--- config.mk ---
export PLATFORM = asap7
export DESIGN_NAME = uart_regs_irq_flat
export DESIGN_NICKNAME = d
export VERILOG_FILES = /design/src/rtl/uart_pkg.sv /design/src/rtl/uart_regs_irq_if.sv /design/src/rtl/uart_baud_gen.sv /design/src/rtl/uart_regs_irq.sv /design/src/flat_wrapper.sv
export SDC_FILE = /design/constraint.sdc
export NUM_CORES = 1
export LEC_CHECK = 0
export BUFFER_PORTS_ARGS = -buffer_cell BUFx4_ASAP7_75t_R
export CAP_MARGIN = 20
export CORE_MARGIN = 3
export CORE_UTILIZATION = 60
export CORNER = WC
export DETAILED_ROUTE_END_ITERATION = 7
export PLACE_DENSITY = 0.85
export SETUP_SLACK_MARGIN = 5.0
export SLEW_MARGIN = 10
export SYNTH_ARGS = -nofsm -noshare
export SYNTH_HDL_FRONTEND = slang
export SYNTH_SLANG_ARGS = --single-unit
export TNS_END_PERCENT = 30
--- constraint.sdc ---
# times in ps, capacitances in fF
create_clock -name clk -period 725 [get_ports clk]
set_clock_uncertainty 10 [all_clocks]
set_input_delay 217.5 -clock clk [delete_from_list [all_inputs] [get_ports clk]]
set_output_delay 217.5 -clock clk [all_outputs]
set_load 2 [all_outputs]
--- src/rtl/uart_pkg.sv ---
// Shared register layouts, address map and interrupt identification codes
// for the 16550-style UART register block.
package uart_pkg;

  localparam logic [2:0] ADDR_RBR_THR = 3'd0;
  localparam logic [2:0] ADDR_IER     = 3'd1;
  localparam logic [2:0] ADDR_IIR_FCR = 3'd2;
  localparam logic [2:0] ADDR_LCR     = 3'd3;
  localparam logic [2:0] ADDR_MCR     = 3'd4;
  localparam logic [2:0] ADDR_LSR     = 3'd5;
  localparam logic [2:0] ADDR_MSR     = 3'd6;
  localparam logic [2:0] ADDR_SCR     = 3'd7;
  localparam logic [2:0] ADDR_DLL     = 3'd0;
  localparam logic [2:0] ADDR_DLM     = 3'd1;

  localparam logic [3:0] IIR_RLS  = 4'h6;
  localparam logic [3:0] IIR_RDA  = 4'h4;
  localparam logic [3:0] IIR_CTO  = 4'hC;
  localparam logic [3:0] IIR_THRE = 4'h2;
  localparam logic [3:0] IIR_MSR  = 4'h0;
  localparam logic [3:0] IIR_NONE = 4'h1;

  typedef struct packed {
    logic       dlab;
    logic       brk;
    logic       stick;
    logic       eps;
    logic       pen;
    logic       stb;
    logic [1:0] wls;
  } lcr_t;

  typedef struct packed {
    logic [1:0] trig;
    logic [1:0] rsvd;
    logic       dma;
    logic       txr;
    logic       rxr;
    logic       en;
  } fcr_t;

  typedef struct packed {
    logic err;
    logic temt;
    logic thre;
    logic bi;
    logic fe;
    logic pe;
    logic oe;
    logic dr;
  } lsr_t;

  typedef struct packed {
    logic edssi;
    logic elsi;
    logic etbei;
    logic erbfi;
  } ier_t;

  typedef struct packed {
    logic dcd;
    logic ri;
    logic dsr;
    logic cts;
    logic ddcd;
    logic teri;
    logic ddsr;
    logic dcts;
  } msr_t;

  // RX trigger level scaled to the FIFO depth; 0 while the FIFO is disabled.
  function automatic int rx_trigger_level(input fcr_t f, input int depth);
    if (!f.en) return 0;
    case (f.trig)
      2'b00:   return 1;
      2'b01:   return depth / 4;
      2'b10:   return depth / 2;
      default: return depth - 2;
    endcase
  endfunction

endpackage

--- src/rtl/uart_regs_irq_if.sv ---
// CPU-side register bus of the UART: single-cycle strobes, 3-bit address,
// registered read data.
interface uart_regs_irq_if;
  logic       wr_i;
  logic       rd_i;
  logic [2:0] addr_i;
  logic [7:0] din_i;
  logic [7:0] dout_o;

  modport master (output wr_i, rd_i, addr_i, din_i, input dout_o);
  modport slave  (input wr_i, rd_i, addr_i, din_i, output dout_o);
endinterface

--- src/rtl/uart_baud_gen.sv ---
// Divisor latch and baud down-counter; emits a one-cycle tick every DL+1
// clocks, none while DL is zero.
module uart_baud_gen #(
  parameter int DIV_W = 16
) (
  input  logic             clk,
  input  logic             rst,
  input  logic             dll_we,
  input  logic             dlm_we,
  input  logic [7:0]       din,
  output logic [DIV_W-1:0] dl,
  output logic             baud_out
);

  logic [DIV_W-1:0] dl_reg;
  logic [DIV_W-1:0] dl_next;
  logic [DIV_W-1:0] cnt_reg;
  logic             dl_we;

  assign dl_we = dll_we | dlm_we;
  assign dl    = dl_reg;

  always_comb begin
    dl_next = dl_reg;
    if (dll_we) dl_next[7:0] = din;
    if (dlm_we) dl_next[DIV_W-1:8] = din[DIV_W-9:0];
  end

  always_ff @(posedge clk) begin
    if (!rst) begin
      dl_reg   <= '0;
      cnt_reg  <= '0;
      baud_out <= 1'b0;
    end else begin
      dl_reg <= dl_next;
      // A divisor write restarts the period from the new value.
      if (dl_we)
        cnt_reg <= dl_next;
      else if (cnt_reg == '0)
        cnt_reg <= dl_reg;
      else
        cnt_reg <= cnt_reg - DIV_W'(1);
      baud_out <= (cnt_reg == '0) && (dl_reg != '0) && !dl_we;
    end
  end

endmodule

--- src/rtl/uart_regs_irq.sv ---
// 16550-style register file: address decode, FIFO strobes, sticky line
// status, modem status deltas, RX character timeout and prioritised IIR/irq.
module uart_regs_irq
  import uart_pkg::*;
#(
  parameter int FIFO_DEPTH    = 16,
  parameter int DIV_W         = 16,
  parameter int TIMEOUT_TICKS = 640,
  parameter int CW            = $clog2(FIFO_DEPTH + 1)
) (
  input  logic            clk,
  input  logic            rst,
  uart_regs_irq_if.slave  bus,
  output logic            tx_push_o,
  output logic            rx_pop_o,
  input  logic [7:0]      rx_fifo_in,
  input  logic [CW-1:0]   rx_fifo_count_i,
  input  logic            rx_push_i,
  input  logic            tx_fifo_empty_i,
  input  logic            tx_shift_empty_i,
  input  logic            rx_oe,
  input  logic            rx_pe,
  input  logic            rx_fe,
  input  logic            rx_bi,
  input  logic            cts_n_i,
  input  logic            dsr_n_i,
  input  logic            dcd_n_i,
  input  logic            ri_n_i,
  output logic            baud_out,
  output logic            tx_rst,
  output logic            rx_rst,
  output logic [CW-1:0]   rx_fifo_threshold,
  output logic [7:0]      lcr_o,
  output logic [4:0]      mcr_o,
  output logic            irq_o
);

  localparam int TO_W = $clog2(TIMEOUT_TICKS + 1);

  lcr_t             lcr_reg;
  ier_t             ier_reg;
  fcr_t             fcr_reg;
  logic [4:0]       mcr_reg;
  logic [7:0]       scr_reg;
  logic [3:0]       err_reg;         // {bi, fe, pe, oe}
  logic [TO_W-1:0]  to_cnt_reg;
  logic             to_pend_reg;
  logic             thre_pend_reg;
  logic             tx_empty_prev_reg;
  logic [3:0]       modem_prev_reg;  // {dcd, ri, dsr, cts}
  logic [3:0]       delta_reg;       // {ddcd, teri, ddsr, dcts}

  logic [DIV_W-1:0] dl;
  logic             dlab;
  logic             rx_nonempty;
  logic             rda;
  logic             wr_thr, wr_ier, wr_dll, wr_dlm, wr_fcr, wr_lcr, wr_mcr, wr_scr;
  logic             rd_iir, rd_lsr, rd_msr;
  logic [3:0]       err_evt;
  logic [3:0]       modem_now;
  logic [3:0]       delta_evt;
  logic [3:0]       iir_id;
  logic [7:0]       iir;
  logic [7:0]       rd_data;
  lsr_t             lsr;
  msr_t             msr;

  assign dlab   = lcr_reg.dlab;
  assign wr_thr = bus.wr_i && bus.addr_i == ADDR_RBR_THR && !dlab;
  assign wr_ier = bus.wr_i && bus.addr_i == ADDR_IER && !dlab;
  assign wr_dll = bus.wr_i && bus.addr_i == ADDR_DLL && dlab;
  assign wr_dlm = bus.wr_i && bus.addr_i == ADDR_DLM && dlab;
  assign wr_fcr = bus.wr_i && bus.addr_i == ADDR_IIR_FCR;
  assign wr_lcr = bus.wr_i && bus.addr_i == ADDR_LCR;
  assign wr_mcr = bus.wr_i && bus.addr_i == ADDR_MCR;
  assign wr_scr = bus.wr_i && bus.addr_i == ADDR_SCR;
  assign rd_iir = bus.rd_i && bus.addr_i == ADDR_IIR_FCR;
  assign rd_lsr = bus.rd_i && bus.addr_i == ADDR_LSR;
  assign rd_msr = bus.rd_i && bus.addr_i == ADDR_MSR;

  assign tx_push_o = wr_thr;
  assign rx_pop_o  = bus.rd_i && bus.addr_i == ADDR_RBR_THR && !dlab;

  assign lcr_o             = lcr_reg;
  assign mcr_o             = mcr_reg;
  assign rx_fifo_threshold = CW'(rx_trigger_level(fcr_reg, FIFO_DEPTH));
  assign rx_nonempty       = rx_fifo_count_i != '0;
  assign rda               = rx_nonempty && (rx_fifo_count_i >= rx_fifo_threshold);
  assign err_evt           = {rx_bi, rx_fe, rx_pe, rx_oe};

  uart_baud_gen #(.DIV_W(DIV_W)) u_baud_gen (
    .clk      (clk),
    .rst      (rst),
    .dll_we   (wr_dll),
    .dlm_we   (wr_dlm),
    .din      (bus.din_i),
    .dl       (dl),
    .baud_out (baud_out)
  );

  // Loopback routes RTS/DTR/OUT1/OUT2 onto CTS/DSR/RI/DCD.
  always_comb begin
    if (mcr_reg[4])
      modem_now = {mcr_reg[3], mcr_reg[2], mcr_reg[0], mcr_reg[1]};
    else
      modem_now = {~dcd_n_i, ~ri_n_i, ~dsr_n_i, ~cts_n_i};
  end

  assign delta_evt = {modem_now[3] ^ modem_prev_reg[3],
                      modem_prev_reg[2] & ~modem_now[2],
                      modem_now[1] ^ modem_prev_reg[1],
                      modem_now[0] ^ modem_prev_reg[0]};
  assign msr = msr_t'({modem_now, delta_reg});

  always_comb begin
    lsr      = '0;
    lsr.dr   = rx_nonempty;
    lsr.oe   = err_reg[0];
    lsr.pe   = err_reg[1];
    lsr.fe   = err_reg[2];
    lsr.bi   = err_reg[3];
    lsr.thre = tx_fifo_empty_i;
    lsr.temt = tx_fifo_empty_i & tx_shift_empty_i;
    lsr.err  = |err_reg[3:1];
  end

  always_comb begin
    iir_id = IIR_NONE;
    if (ier_reg.elsi && |err_reg)
      iir_id = IIR_RLS;
    else if (ier_reg.erbfi && rda)
      iir_id = IIR_RDA;
    else if (ier_reg.erbfi && to_pend_reg)
      iir_id = IIR_CTO;
    else if (ier_reg.etbei && thre_pend_reg)
      iir_id = IIR_THRE;
    else if (ier_reg.edssi && |delta_reg)
      iir_id = IIR_MSR;
    iir = {{2{fcr_reg.en}}, 2'b00, iir_id};
  end

  always_comb begin
    rd_data = '0;
    case (bus.addr_i)
      ADDR_RBR_THR: rd_data = dlab ? dl[7:0] : rx_fifo_in;
      ADDR_IER:     rd_data = dlab ? 8'(dl >> 8) : {4'b0000, ier_reg};
      ADDR_IIR_FCR: rd_data = iir;
      ADDR_LCR:     rd_data = lcr_reg;
      ADDR_MCR:     rd_data = {3'b000, mcr_reg};
      ADDR_LSR:     rd_data = lsr;
      ADDR_MSR:     rd_data = msr;
      default:      rd_data = scr_reg;
    endcase
  end

  always_ff @(posedge clk) begin
    if (!rst) begin
      lcr_reg           <= '0;
      ier_reg           <= '0;
      fcr_reg           <= '0;
      mcr_reg           <= '0;
      scr_reg           <= '0;
      err_reg           <= '0;
      to_cnt_reg        <= '0;
      to_pend_reg       <= 1'b0;
      thre_pend_reg     <= 1'b0;
      tx_empty_prev_reg <= 1'b1;
      modem_prev_reg    <= '0;
      delta_reg         <= '0;
      tx_rst            <= 1'b0;
      rx_rst            <= 1'b0;
      irq_o             <= 1'b0;
      bus.dout_o        <= '0;
    end else begin
      if (wr_ier) ier_reg <= ier_t'(bus.din_i[3:0]);
      if (wr_fcr) fcr_reg <= fcr_t'(bus.din_i & 8'hF9);
      if (wr_lcr) lcr_reg <= lcr_t'(bus.din_i);
      if (wr_mcr) mcr_reg <= bus.din_i[4:0];
      if (wr_scr) scr_reg <= bus.din_i;
      rx_rst <= wr_fcr && bus.din_i[1];
      tx_rst <= wr_fcr && bus.din_i[2];

      // Read-to-clear status: an event in the read cycle survives the clear.
      err_reg        <= (rd_lsr ? 4'b0000 : err_reg) | err_evt;
      delta_reg      <= (rd_msr ? 4'b0000 : delta_reg) | delta_evt;
      modem_prev_reg <= modem_now;

      tx_empty_prev_reg <= tx_fifo_empty_i;
      if ((tx_fifo_empty_i && !tx_empty_prev_reg) ||
          (wr_ier && bus.din_i[1] && !ier_reg.etbei && tx_fifo_empty_i))
        thre_pend_reg <= 1'b1;
      else if (wr_thr || (rd_iir && iir_id == IIR_THRE))
        thre_pend_reg <= 1'b0;

      if (rx_push_i || rx_pop_o || !rx_nonempty || !fcr_reg.en)
        to_cnt_reg <= '0;
      else if (baud_out && to_cnt_reg != TO_W'(TIMEOUT_TICKS))
        to_cnt_reg <= to_cnt_reg + TO_W'(1);

      if (rx_push_i || rx_pop_o || !rx_nonempty)
        to_pend_reg <= 1'b0;
      else if (to_cnt_reg == TO_W'(TIMEOUT_TICKS))
        to_pend_reg <= 1'b1;

      irq_o <= !iir[0];
      if (bus.rd_i) bus.dout_o <= rd_data;
    end
  end

endmodule
--- src/flat_wrapper.sv ---
// flat-port wrapper written by rule: the top's interface ports become plain ports
module uart_regs_irq_flat import uart_pkg::*;
#(
  parameter int FIFO_DEPTH    = 16,
  parameter int DIV_W         = 16,
  parameter int TIMEOUT_TICKS = 640,
  parameter int CW            = $clog2(FIFO_DEPTH + 1)
)
  (clk, rst, tx_push_o, rx_pop_o, rx_fifo_in, rx_fifo_count_i, rx_push_i, tx_fifo_empty_i, tx_shift_empty_i, rx_oe, rx_pe, rx_fe, rx_bi, cts_n_i, dsr_n_i, dcd_n_i, ri_n_i, baud_out, tx_rst, rx_rst, rx_fifo_threshold, lcr_o, mcr_o, irq_o, bus_wr_i, bus_rd_i, bus_addr_i, bus_din_i, bus_dout_o);
  uart_regs_irq_if bus_i ();
  input  logic clk;
  input  logic rst;
  output logic tx_push_o;
  output logic rx_pop_o;
  input  logic [7:0] rx_fifo_in;
  input  logic [CW-1:0] rx_fifo_count_i;
  input  logic rx_push_i;
  input  logic tx_fifo_empty_i;
  input  logic tx_shift_empty_i;
  input  logic rx_oe;
  input  logic rx_pe;
  input  logic rx_fe;
  input  logic rx_bi;
  input  logic cts_n_i;
  input  logic dsr_n_i;
  input  logic dcd_n_i;
  input  logic ri_n_i;
  output logic baud_out;
  output logic tx_rst;
  output logic rx_rst;
  output logic [CW-1:0] rx_fifo_threshold;
  output logic [7:0] lcr_o;
  output logic [4:0] mcr_o;
  output logic irq_o;
  input wire logic [$bits(bus_i.wr_i)-1:0] bus_wr_i;
  input wire logic [$bits(bus_i.rd_i)-1:0] bus_rd_i;
  input wire logic [$bits(bus_i.addr_i)-1:0] bus_addr_i;
  input wire logic [$bits(bus_i.din_i)-1:0] bus_din_i;
  output wire logic [$bits(bus_i.dout_o)-1:0] bus_dout_o;
  assign bus_i.wr_i = bus_wr_i;
  assign bus_i.rd_i = bus_rd_i;
  assign bus_i.addr_i = bus_addr_i;
  assign bus_i.din_i = bus_din_i;
  assign bus_dout_o = bus_i.dout_o;
  uart_regs_irq #(.FIFO_DEPTH(FIFO_DEPTH), .DIV_W(DIV_W), .TIMEOUT_TICKS(TIMEOUT_TICKS), .CW(CW)) u_core (.clk(clk), .rst(rst), .bus(bus_i), .tx_push_o(tx_push_o), .rx_pop_o(rx_pop_o), .rx_fifo_in(rx_fifo_in), .rx_fifo_count_i(rx_fifo_count_i), .rx_push_i(rx_push_i), .tx_fifo_empty_i(tx_fifo_empty_i), .tx_shift_empty_i(tx_shift_empty_i), .rx_oe(rx_oe), .rx_pe(rx_pe), .rx_fe(rx_fe), .rx_bi(rx_bi), .cts_n_i(cts_n_i), .dsr_n_i(dsr_n_i), .dcd_n_i(dcd_n_i), .ri_n_i(ri_n_i), .baud_out(baud_out), .tx_rst(tx_rst), .rx_rst(rx_rst), .rx_fifo_threshold(rx_fifo_threshold), .lcr_o(lcr_o), .mcr_o(mcr_o), .irq_o(irq_o));
endmodule
After elaboration in Yosys (flattened, before gate mapping):

Cells that the tools add are included.

* $add $sub $neg: 2
* order comparisons: 1
* eq/ne operators: 12
* multiplexer cells: 19
* bitwise gates (word level): 14
* reduce and logical (&&, ||, !) cells: 54

Operators by type and width (count)
* 8-bit case mux with 7 select lines: 1
* 16-bit two-way mux: 2
* 4-bit two-way mux: 8
* 8-bit two-way mux: 4
* 1-bit logical AND: 31
* 16-bit logical NOT: 1
* 16-bit nonzero test: 1
* 16-bit by 1-bit subtractor with 16-bit output, second input constant: 1
* 3-bit equality test, second input constant: 4
* 4-bit case mux with 3 select lines: 1
* 10-bit by 1-bit adder with 10-bit output, second input constant: 1
* 10-bit equality test, second input constant: 1
* 10-bit inequality test, second input constant: 1
* 4-bit bitwise OR: 2
* 4-bit OR reduction: 2
* 1-bit logical NOT: 7
* 3-bit by 2-bit equality test with 1-bit output, second input constant: 2
* 1-bit inverter: 6
* 5-bit by 4-bit >= comparator with 1-bit output: 1
* 1-bit logical OR: 5
* 5-bit nonzero test: 1
* 4-bit by 2-bit equality test with 1-bit output, second input constant: 1
* 2-bit OR reduction: 2
* 3-bit by 1-bit equality test with 1-bit output, second input constant: 1
* 10 further kinds: 15

* register bits: 97
* output and inout port bits: 32

Logic depth before layout (Yosys ltp):

Gate-level depths: netlist of run 1.

* depth after elaboration: 13
* depth in mapped cells: 9
* depth with buffers taken out: 6

By module:

A second synthesis of run 1 with hierarchy kept.

* cells, all modules: 677
* area, all modules: 81.823 sq um

By module, submodules not included
* uart_regs_irq: times used 1, cells an instance 465, area an instance 55.258 sq um, seq. area each 18.662 sq um
* uart_baud_gen: times used 1, cells an instance 212, area an instance 26.565 sq um, seq. area each 9.623 sq um

Least setup slack after synthesis of run 1:

OpenSTA, ideal clock, no wires.

* path type: input -> output
* from: in bus_addr_i[0]
* to: out tx_push_o
* arrival: 398.2 ps
* data required time: 497.5 ps
* setup slack: 99.3 ps
* stages on the path: 5
* path buffers: 2
* path through: BUFx5 INVx1 AND2x2 AND3x1 BUFx2

* cells in the longest elaborated chain, start to end: 3

Ends and longest elaborated chain
* from (decl): line flat_wrapper.sv:37 `input wire logic [$bits(bus_i.addr_i)-1:0] bus_addr_i;`
* 3-bit logical NOT: line uart_regs_irq.sv:69 `assign wr_thr = bus.wr_i && bus.addr_i == ADDR_RBR_THR && !dlab;`
* 1-bit logical AND (2 in a row): line uart_regs_irq.sv:69
* to (decl): line flat_wrapper.sv:13 `output logic tx_push_o;`

Every way passes these cells.

Worst setup path in the final report of run 1:

* from: in bus_addr_i[2]
* to: out tx_push_o

The elaborated chain is that of the path after synthesis.

==> results.md, run 1 <==
- Count of pins over their slew limit: 0
- Hold path start: u_core.to_pend_reg
- Top FF cell, synth: DFFHQNx1
- Largest net degree at the start of global routing: 43
- Worst r2r dst: u_core.bus.dout_o[1]
- Max Cap Violations: 0
- Crit path launch type: primary input
- Asr flop ratio synth: 0%
- Max Fclk: 1467 MHz
- Worst-path fanout max: 16
- Synth-to-Final Area Change: 6.496%
- Reg-to-Reg Start: u_core.dlab
- R2R cell count: 7
- Pwr/cell area: 3999 mW/mm2
- Static leakage: 1112 nW
- Final std cells w/o fill: 731
- Dpl cells: 715
- Fin. Hold Viols: 0
- DR WL/cell: 2.483 um
- IO Count: 71
- Yosys top cell by area: DFFHQNx1
- Critical Path RT: 498 ps
- Overall power: 0.0003356 W
- CTS Buffer Depth: 2
- Final setup vio count: 0
- Hold path endpoint: u_core.to_pend_reg
- Endpoint type of the worst setup path: primary output
- DRT antenna net count: 0
- Hold Path Depth: 1
- VDD IR-drop max: 0.001940 V
- CTS sink count: 97
- Initial core utilization: 62.47%
- Post-synth top area share: 35.90%
- Placed instance area: 81.91 um2
- HP Class: register to register
- Iter 0 DRT Violations: 164
- CTS resizes: 0
- Tcrit/Tclk final: 94.05%
- Via count: 5685
- Post-layout nets: 683
- Net Count, Synth: 680
- Antenna diode count: 0
- Hold_buf cts: 0
- Die Span Y: 17.46 um
- Data arrival, critical path: 454 ps
- Pre-antenna DRT Iters: 4
- Routed WL: 1815 um
- Clock-pin slew on the worst setup and hold paths: 46 ps
- Syn_area_per_cell: 0.1229 um2
- Core area: 126.1 um2
- Setup TNS: 0 ps
- Final instance area: 83.91 um2
- RSZ-0062 raised after global routing: no
- Seq/Total Area, Yosys: 35.90%
- Global-route total usage across every layer: 7.062%
- Post-DP HPWL: 1392 um
- RePlAce Congestion: 0.6131
- CTS root buffer: BUFx4
- Vias in the first global route: 5113
- Critical path type: primary input to primary output
- Post-CTS Setup Bufs: 0
- H-tree depth: 3
- Gr ovfl total: 0
- Row Count: 41
- Clock Latency Late Sink: 98 ps
- Synth cell types: 46
- Worst-margin pin slew: 250.0 ps
- Num CTS Buffers: 9
- Via density: 7.777
- Synth top area cells: DFFHQNx1 36%, NAND2x1 8.1%, OA211x2 6.7%
- Die area: 304.8 um2
- Yosys Warn Count: 1
- TritonCTS clock tree: done
- First-pass GRT wire length: 2728 um
- Post-Syn Area: 78.79 um2
- Reg2reg setup slack: 191 ps
- Crit path time final: 681.9 ps
- Drc violations: 0
- Share of cells above drive strength 1: 36.67%
- FF+latch count, synth: 97
- Outcome: finished clean
- Die Span X: 17.46 um
- Post-Synthesis Cells: 641
- Slew margin rel.: 21.86%
- I/O Buffers: 69
==> synth_stat cells, drive strengths merged (2+ instances only) <==
cell type,n
AO22,3
NOR2,37
BUF,82
AO221,5
OR3,18
OR2,13
AOI211,2
OAI21,10
AND2,31
AOI21,9
XOR2,6
AND5,4
OA211,45
AND4,9
XNOR2,6
NAND2,73
AO32,9
AO21,35
AND3,36
OR4,7
OR5,5
AO33,2
OA21,32
NOR3,4
OAI22,2
INV,53
DFFHQN,97
==> power breakdown <==
group / switching [W] / total [W] / internal [W]
registers: 0.0000105 / 0.000153 / 0.000143
logic: 0.0000480 / 0.000108 / 0.0000596
clock network: 0.0000433 / 0.0000737 / 0.0000304
total: 0.000102 / 0.000336 / 0.000233
==> placed cells by master (no fill, tap or decap), drive strengths merged <==
master / netlist / routed
AO22: 3 / 3
OR2: 13 / 13
XOR2: 6 / 6
OA22: 1 / 1
DFFHQN: 97 / 97
OA211: 45 / 45
AO32: 9 / 9
AND2: 31 / 31
OR5: 5 / 5
OR3: 18 / 18
OA222: 1 / 1
CKINVDC: 0 / 1
NAND2: 73 / 73
AO222: 1 / 1
AND4: 9 / 9
AO21: 35 / 35
OAI21: 10 / 10
BUF: 82 / 86
AND3: 36 / 36
OA33: 1 / 1
NOR3: 4 / 4
AO221: 5 / 5
NOR2: 37 / 37
AOI21: 9 / 9
AOI221: 1 / 1
INV: 53 / 56
TIELO: 1 / 1
XNOR2: 6 / 6
AOI211: 2 / 2
OA21: 32 / 32
AND5: 4 / 4
AO33: 2 / 2
OR4: 7 / 7
OAI22: 2 / 2
==> worst max-delay path by stage <==
| stage | from | to | slack [ps] | cells past startpoint |
|---|---|---|---|---|
| global route | bus_addr_i[2] | tx_push_o | 36 | 5 |
| detailed placement | bus_addr_i[2] | tx_push_o | 45 | 5 |
| CTS | bus_addr_i[2] | tx_push_o | 45 | 5 |
| global placement | bus_addr_i[2] | tx_push_o | 50 | 5 |
| floorplan | bus_addr_i[0] | tx_push_o | 99 | 5 |
| finish | bus_addr_i[2] | tx_push_o | 43 | 5 |
==> layer usage <==
| layer | routed length (um) | share of wire [%] | track usage, % | vias up |
|---|---|---|---|---|
| M4 | 304 | 17 | 3.045 | 59 |
| M2 | 623 | 34 | 16.07 | 3011 |
| M1 | - | - | - | 2167 |
| M7 | 0 | 0 | 0 | - |
| M5 | 76 | 4.2 | 2.478 | 5 |
| M6 | 4 | 0.22 | 0 | 0 |
| M3 | 806 | 44 | 12.95 | 443 |
==> metrics by stage <==
stage                     worst slack (ps)  hold slack (ps)  utilization, %
final                                43.15            78.29           66.52
after global routing                 36.02            82.71           66.52
after CTS                            44.94            79.60           66.52
after detailed placement             45.15            79.74           64.94
after global placement               50.07            78.74           64.94
after floorplan                      99.29            70.98               -
==> cell type report <==
cell class / count / area, um2
Fill cell: 628 / 42.22
Multi-Input combinational cell: 408 / 41.44
Sequential cell: 97 / 28.29
Timing Repair Buffer: 74 / 7.407
Tap cell: 82 / 2.391
Inverter: 53 / 2.347
Clock buffer: 12 / 1.400
Clock inverter: 4 / 0.5978
Tie cell: 1 / 0.04374
==> cell families (layout without fill, tap and decap cells) <==
kind of cell | count (synthesis) | in the layout | synth area share (%)
AO/OA/AOI/OAI | 159 | 159 | 22.56
flip-flops | 97 | 97 | 35.90
XOR/XNOR | 12 | 12 | 2.461
buffers and inverters | 135 | 143 | 11.45
AND/OR/NAND/NOR | 237 | 237 | 27.57
other | 1 | 1 | 0.05551
==> critical path: stages <==
cell	delay, ps
BUFx4	51
NOR2x2	34
AND2x2	52
AND3x1	51
BUFx4	46
Power figures use the tool's default switching activity.
==> run 2, diff against run 1 <==
- ABC_AREA: default -> 1
- CAP_MARGIN: 20 -> 0
- SKIP_CTS_REPAIR_TIMING: default -> 1
==> run 2 against run 1 <==
- register-to-register slack improved by 9 ps
- clock-buffer cell count increased by 3
- sequential cell count unchanged
- sequential share of layout area decreased by 2.3 points
- utilization increased by 1.6 points
- cell count increased by 10%
- first-iteration DRC count increased by 13%
- via count increased by 2.6%
- worst hold slack got worse by 6.6 ps
- non-clock buffer count increased by 3
- synthesized cell count increased by 6.2%
- area after synthesis increased by 4.6%
- critical path type unchanged
==> results.md, run 2 <==
- Reg-to-Reg Start: u_core.dlab
- Via count: 5835
- Setup TNS: 0 ps
- Worst-path fanout max: 6
- R2R cell count: 6
- Net Count, Synth: 720
- Fill count: 687
- Pwr/cell area: 4104 mW/mm2
- Most common cell after layout, fill and taps aside: DFFHQNx1
- Clock Latency Late Sink: 96 ps
- Top FF cell, synth: DFFHQNx1
- First-pass GRT wire length: 2865 um
- Crit path from: bus_addr_i[2]
- CTS Buffer Depth: 2
- Seq/Total Area, Yosys: 34.31%
- Adder-Cell Fraction of Synth Area: 0%
- Slew margin rel.: 24.49%
- Antenna diode count: 0
- CTS root buffer: BUFx4
- RSZ-0062 raised after global routing: no
- CTS sink count: 97
- DRT antenna net count: 0
- Count leader, synth: DFFHQNx1
- Area share of xor/xnor cells in the synthesized design: 1.945%
- Synth top area cells: DFFHQNx1 34%, NAND2x1 8.1%, NOR2x1 6.6%
- Drc violations: 0
- Share of cells above drive strength 1: 29.88%
- Reg2reg setup slack: 201 ps
- Die Span Y: 17.72 um
- Die area: 314.1 um2
- Tcrit/Tclk final: 91.22%
- Final core utilization: 68.09%
- Die Span X: 17.72 um
- Final setup vio count: 0
- HP Class: register to register
- Max Cap Violations: 0
- Global-route total usage across every layer: 7.022%
- Crit path launch type: primary input
- VDD IR-drop max: 0.002771 V
- CP Capture Point: tx_push_o
- Endpoint type of the worst setup path: primary output
- RePlAce Congestion: 0.5839
- Row Count: 42
- Num CTS Buffers: 9
- Gr ovfl total: 0
- Syn_area_per_cell: 0.1211 um2
- Routed WL: 1835 um
- Count of pins over their slew limit: 0
- Vias in the first global route: 5458
- Most instantiated cells after synthesis: 97 x DFFHQNx1, 89 x INVx1, 76 x NAND2x1
- Post-DP HPWL: 1470 um
- Worst-margin pin slew: 241.6 ps
- Fin. Hold Viols: 0
- Core area: 132.3 um2
- Crit path time final: 661.4 ps
- Data arrival, critical path: 434 ps
- Post-Synthesis Cells: 681
- Asr flop ratio synth: 0%
- Synth-to-Final Area Change: 9.231%
- Worst r2r dst: u_core.u_baud_gen.cnt_reg[2]
- Iter 0 DRT Violations: 186
- Largest family of logic cells by synthesized area: simple AND/OR/NAND/NOR gates
- Critical path type: primary input to primary output
- Pre-antenna DRT Iters: 4
- Outcome: finished clean
- I/O Buffers: 69
- Via density: 7.230
- Simple-gate share of the synthesized area: 27.75%
- Largest net degree at the start of global routing: 35
- Post-layout nets: 757
- Max Fclk: 1512 MHz
- TritonCTS clock tree: done
- H-tree depth: 3
- Clock-pin slew on the worst setup and hold paths: 39 ps
- Static leakage: 1178 nW
- Post-synth top area share: 34.31%
- FF+latch count, synth: 97
- Critical Path RT: 498 ps
- Yosys Warn Count: 1
- Initial core utilization: 62.33%
- Yosys top cell by area: DFFHQNx1
- Most frequent cells in the layout: 96 x DFFHQNx1, 88 x INVx1, 78 x BUFx4, 76 x NAND2x1, 62 x NOR2x1
- IO Count: 71
- Synth cell types: 39
- DR WL/cell: 2.274 um
- Compound-gate portion of the synthesized area: 25.53%
- Post-Syn Area: 82.45 um2
[run 2: cell types whose count changed after synthesis, sizes merged, moves of 14 or more]
cell and delta:
AOI21 +34, OAI21 +14, NOR2 +29, OA211 -20, BUF -31, INV +41
[run 2: area by class of cell]
| type | count | area [um2] | area share [%] |
|---|---|---|---|
| clock buffer | 15 | 1.706 | 1.894 |
| clock inverter | 1 | 0.07290 | 0.08095 |
| inverter | 94 | 4.257 | 4.727 |
| multi-input combinational | 438 | 45.53 | 50.56 |
| sequential | 97 | 28.30 | 31.42 |
| tap | 84 | 2.449 | 2.720 |
| tie | 1 | 0.04374 | 0.04857 |
| timing repair buffer | 77 | 7.698 | 8.548 |
[run 2: worst max-delay path: stages]
cell	delay, ps
BUFx4	39
INVx1	24
AND3x1	55
AND3x1	52
BUFx4	44
[run 2: logic make-up (layout without fill, tap and decap cells)]
| family | Yosys count | count (layout) |
|---|---|---|
| other | 1 | 1 |
| xor gates and xnor gates | 10 | 10 |
| DFF | 97 | 97 |
| and+or+nand+nor | 239 | 239 |
| AOI/OAI and AO/OA | 189 | 189 |
| buffers and inverters | 145 | 187 |
[run 2: worst min path at each step]
stage,to,from,cells past startpoint,slack [ps]
floorplan,u_core.to_pend_reg,u_core.to_pend_reg,1,67
global placement,u_core.to_pend_reg,u_core.to_pend_reg,1,71
detailed placement,u_core.to_pend_reg,u_core.to_pend_reg,1,72
CTS,u_core.to_pend_reg,u_core.to_pend_reg,1,73
global route,u_core.to_pend_reg,u_core.to_pend_reg,1,77
finish,u_core.to_pend_reg,u_core.to_pend_reg,1,72
[run 2: through the flow]
stage	instance area (um2)	power [W]	worst slack, ps	hold WS [ps]	std cells
2_1_floorplan	82.45	0.0002866	90.21	67.45	681
3_3_place_gp	88.28	0.0003002	69.69	70.63	791
3_5_place_dp	88.28	0.0003026	55.21	72.12	791
4_1_cts	90.06	0.0003704	65.39	72.84	807
5_1_grt	90.06	0.0003815	58.89	76.73	807
6_report	90.06	0.0003696	63.63	71.65	807
[run 2: per-layer routing]
layer | part of all wire, % | track usage [%] | wire length [um] | up-vias
M7 | 0 | 0 | 0 | -
M6 | 0 | 0 | 0 | 0
M5 | 2.9 | 2.015 | 53 | 0
M4 | 16 | 3.954 | 293 | 38
M3 | 46 | 13.32 | 850 | 357
M2 | 35 | 14.96 | 637 | 3152
M1 | - | - | - | 2288
[run 2: power breakdown]
group | switching, W | internal (W) | total (W) | leakage, nW
sequential | 0.00000976 | 0.000143 | 0.000153 | 257
combinational | 0.0000783 | 0.0000651 | 0.000144 | 891
clock | 0.0000397 | 0.0000330 | 0.0000727 | 30.1
==> run 3, diff against run 2 <==
- PLACE_DENSITY: 0.85 -> default
- PLACE_DENSITY_LB_ADDON: default -> 0.08
==> run 3 against run 2 <==
- utilization hardly changed
- fmax shrank 0.24%
- critical path type unchanged
- critical path depth did not move
==> results.md, run 3 (synthesis results as in run 2) <==
- Outcome: finished clean
- Core area: 132.3 um2
- H-tree depth: 3
- Final setup vio count: 0
- Iter 0 DRT Violations: 124
- Synth-to-Final Area Change: 9.160%
- Antenna diode count: 0
- Placed instance area: 88.25 um2
- DR WL/cell: 2.282 um
- Via density: 7.125
- CP Capture Point: tx_push_o
- Die Span Y: 17.72 um
- Count of pins over their slew limit: 0
- Slew margin rel.: 25.55%
- Crit path from: bus_addr_i[2]
- Hold Path Depth: 1
- Initial core utilization: 62.33%
- Share of cells above drive strength 1: 29.78%
- HP Class: register to register
- Vias in the first global route: 5444
- Die Span X: 17.72 um
- Critical Path RT: 498 ps
- CTS sink count: 97
- Max incr delay on CP: 55 ps
- Critical path type: primary input to primary output
- Via count: 5743
- Die area: 314.1 um2
- Pwr/cell area: 4120 mW/mm2
- Worst r2r dst: u_core.u_baud_gen.cnt_reg[10]
- Post-layout nets: 757
- Max Fclk: 1508 MHz
- Worst path bufs/invs: 3
- Worst-path fanout max: 6
- RePlAce Congestion: 0.5873
- R2R cell count: 6
- Clock Latency Late Sink: 97 ps
- Fin. Hold Viols: 0
- Final core utilization: 68.04%
- TritonCTS clock tree: done
- Num CTS Buffers: 9
- Post-DP HPWL: 1463 um
- Clock-pin slew on the worst setup and hold paths: 40 ps
- Reg2reg setup slack: 208 ps
- M3 routed WL: 862 um
- Crit path time final: 663.0 ps
- Largest net degree at the start of global routing: 41
- IO Count: 71
- DR WL M4: 236 um
- Static leakage: 1178 nW
- Endpoint type of the worst setup path: primary output
- Routed WL: 1839 um
- Critical path depth in cells: 5
- Drc violations: 0
- Top Family by Delay on Critical Path: buffers and inverters
- Reg-to-Reg Start: u_core.dlab
- Row Count: 42
- Gr ovfl total: 0
- CTS Buffer Depth: 2
- Final instance area: 90.00 um2
- Critical path's slowest cell: AND3x1
- CTS root buffer: BUFx4
- Routed M2 length: 683 um
- Global-route total usage across every layer: 7.046%
- Setup TNS: 0 ps
- First-pass GRT wire length: 2875 um
- VDD IR-drop max: 0.002938 V
- Pre-antenna DRT Iters: 4
- Crit-path cells: BUFx4, INVx1, AND3x1, AND3x1, BUFx4
- RSZ-0062 raised after global routing: no
- Worst-margin pin slew: 238.2 ps
- Crit path launch type: primary input
- Tcrit/Tclk final: 91.45%
- Max Cap Violations: 0
- I/O Buffers: 69
- DRT antenna net count: 0
- Most common cell after layout, fill and taps aside: DFFHQNx1
- Most frequent cells in the layout: 96 x DFFHQNx1, 88 x INVx1, 78 x BUFx4, 76 x NAND2x1, 62 x NOR2x1
- Data arrival, critical path: 435 ps
==> run 3: cell types whose count changed in the layout (fill, tap and decap cells not counted) <==
cell    delta
BUFx4f     -2
BUFx10     +1
BUFx5      +1
BUFx6f     -1
==> run 3: area by class of cell <==
class	instances	area (um2)
repair buffers	77	7.669
clock inverters	1	0.07290
flip-flops and latches	97	28.30
multi-input cells	438	45.53
fillers	712	42.27
tie cells	1	0.04374
inverters	94	4.257
clock buffers	14	1.677
well taps	84	2.449
==> run 3: worst min path at each step <==
stage	from	endpoint	slack (ps)
6_report	u_core.to_pend_reg	u_core.to_pend_reg	72
5_1_grt	u_core.to_pend_reg	u_core.to_pend_reg	77
2_1_floorplan	u_core.to_pend_reg	u_core.to_pend_reg	67
3_5_place_dp	u_core.to_pend_reg	u_core.to_pend_reg	73
3_3_place_gp	u_core.to_pend_reg	u_core.to_pend_reg	72
4_1_cts	u_core.to_pend_reg	u_core.to_pend_reg	73
==> run 3: through the flow <==
step	total power (W)	hold slack [ps]	worst slack, ps	cells
finish	0.0003708	72.09	62.01	806
global route	0.0003823	76.90	54.83	806
CTS	0.0003717	72.53	61.05	806
detailed placement	0.0003031	72.56	38.89	791
global placement	0.0003006	71.87	51.04	791
floorplan	0.0002866	67.45	90.21	681
==> run 3: per-layer routing <==
layer	up-vias	part of all wire, %	global-route usage [%]
M1	2285	-	-
M2	3104	37	15.25
M3	308	47	13.64
M4	46	13	3.402
M5	0	3.1	1.952
M6	0	0	0
M7	-	0	0
==> run 3: power by group <==
part	switching [W]	internal, W
clock network	0.0000398	0.0000336
logic	0.0000789	0.0000651
registers	0.00000968	0.000143
total	0.000128	0.000241
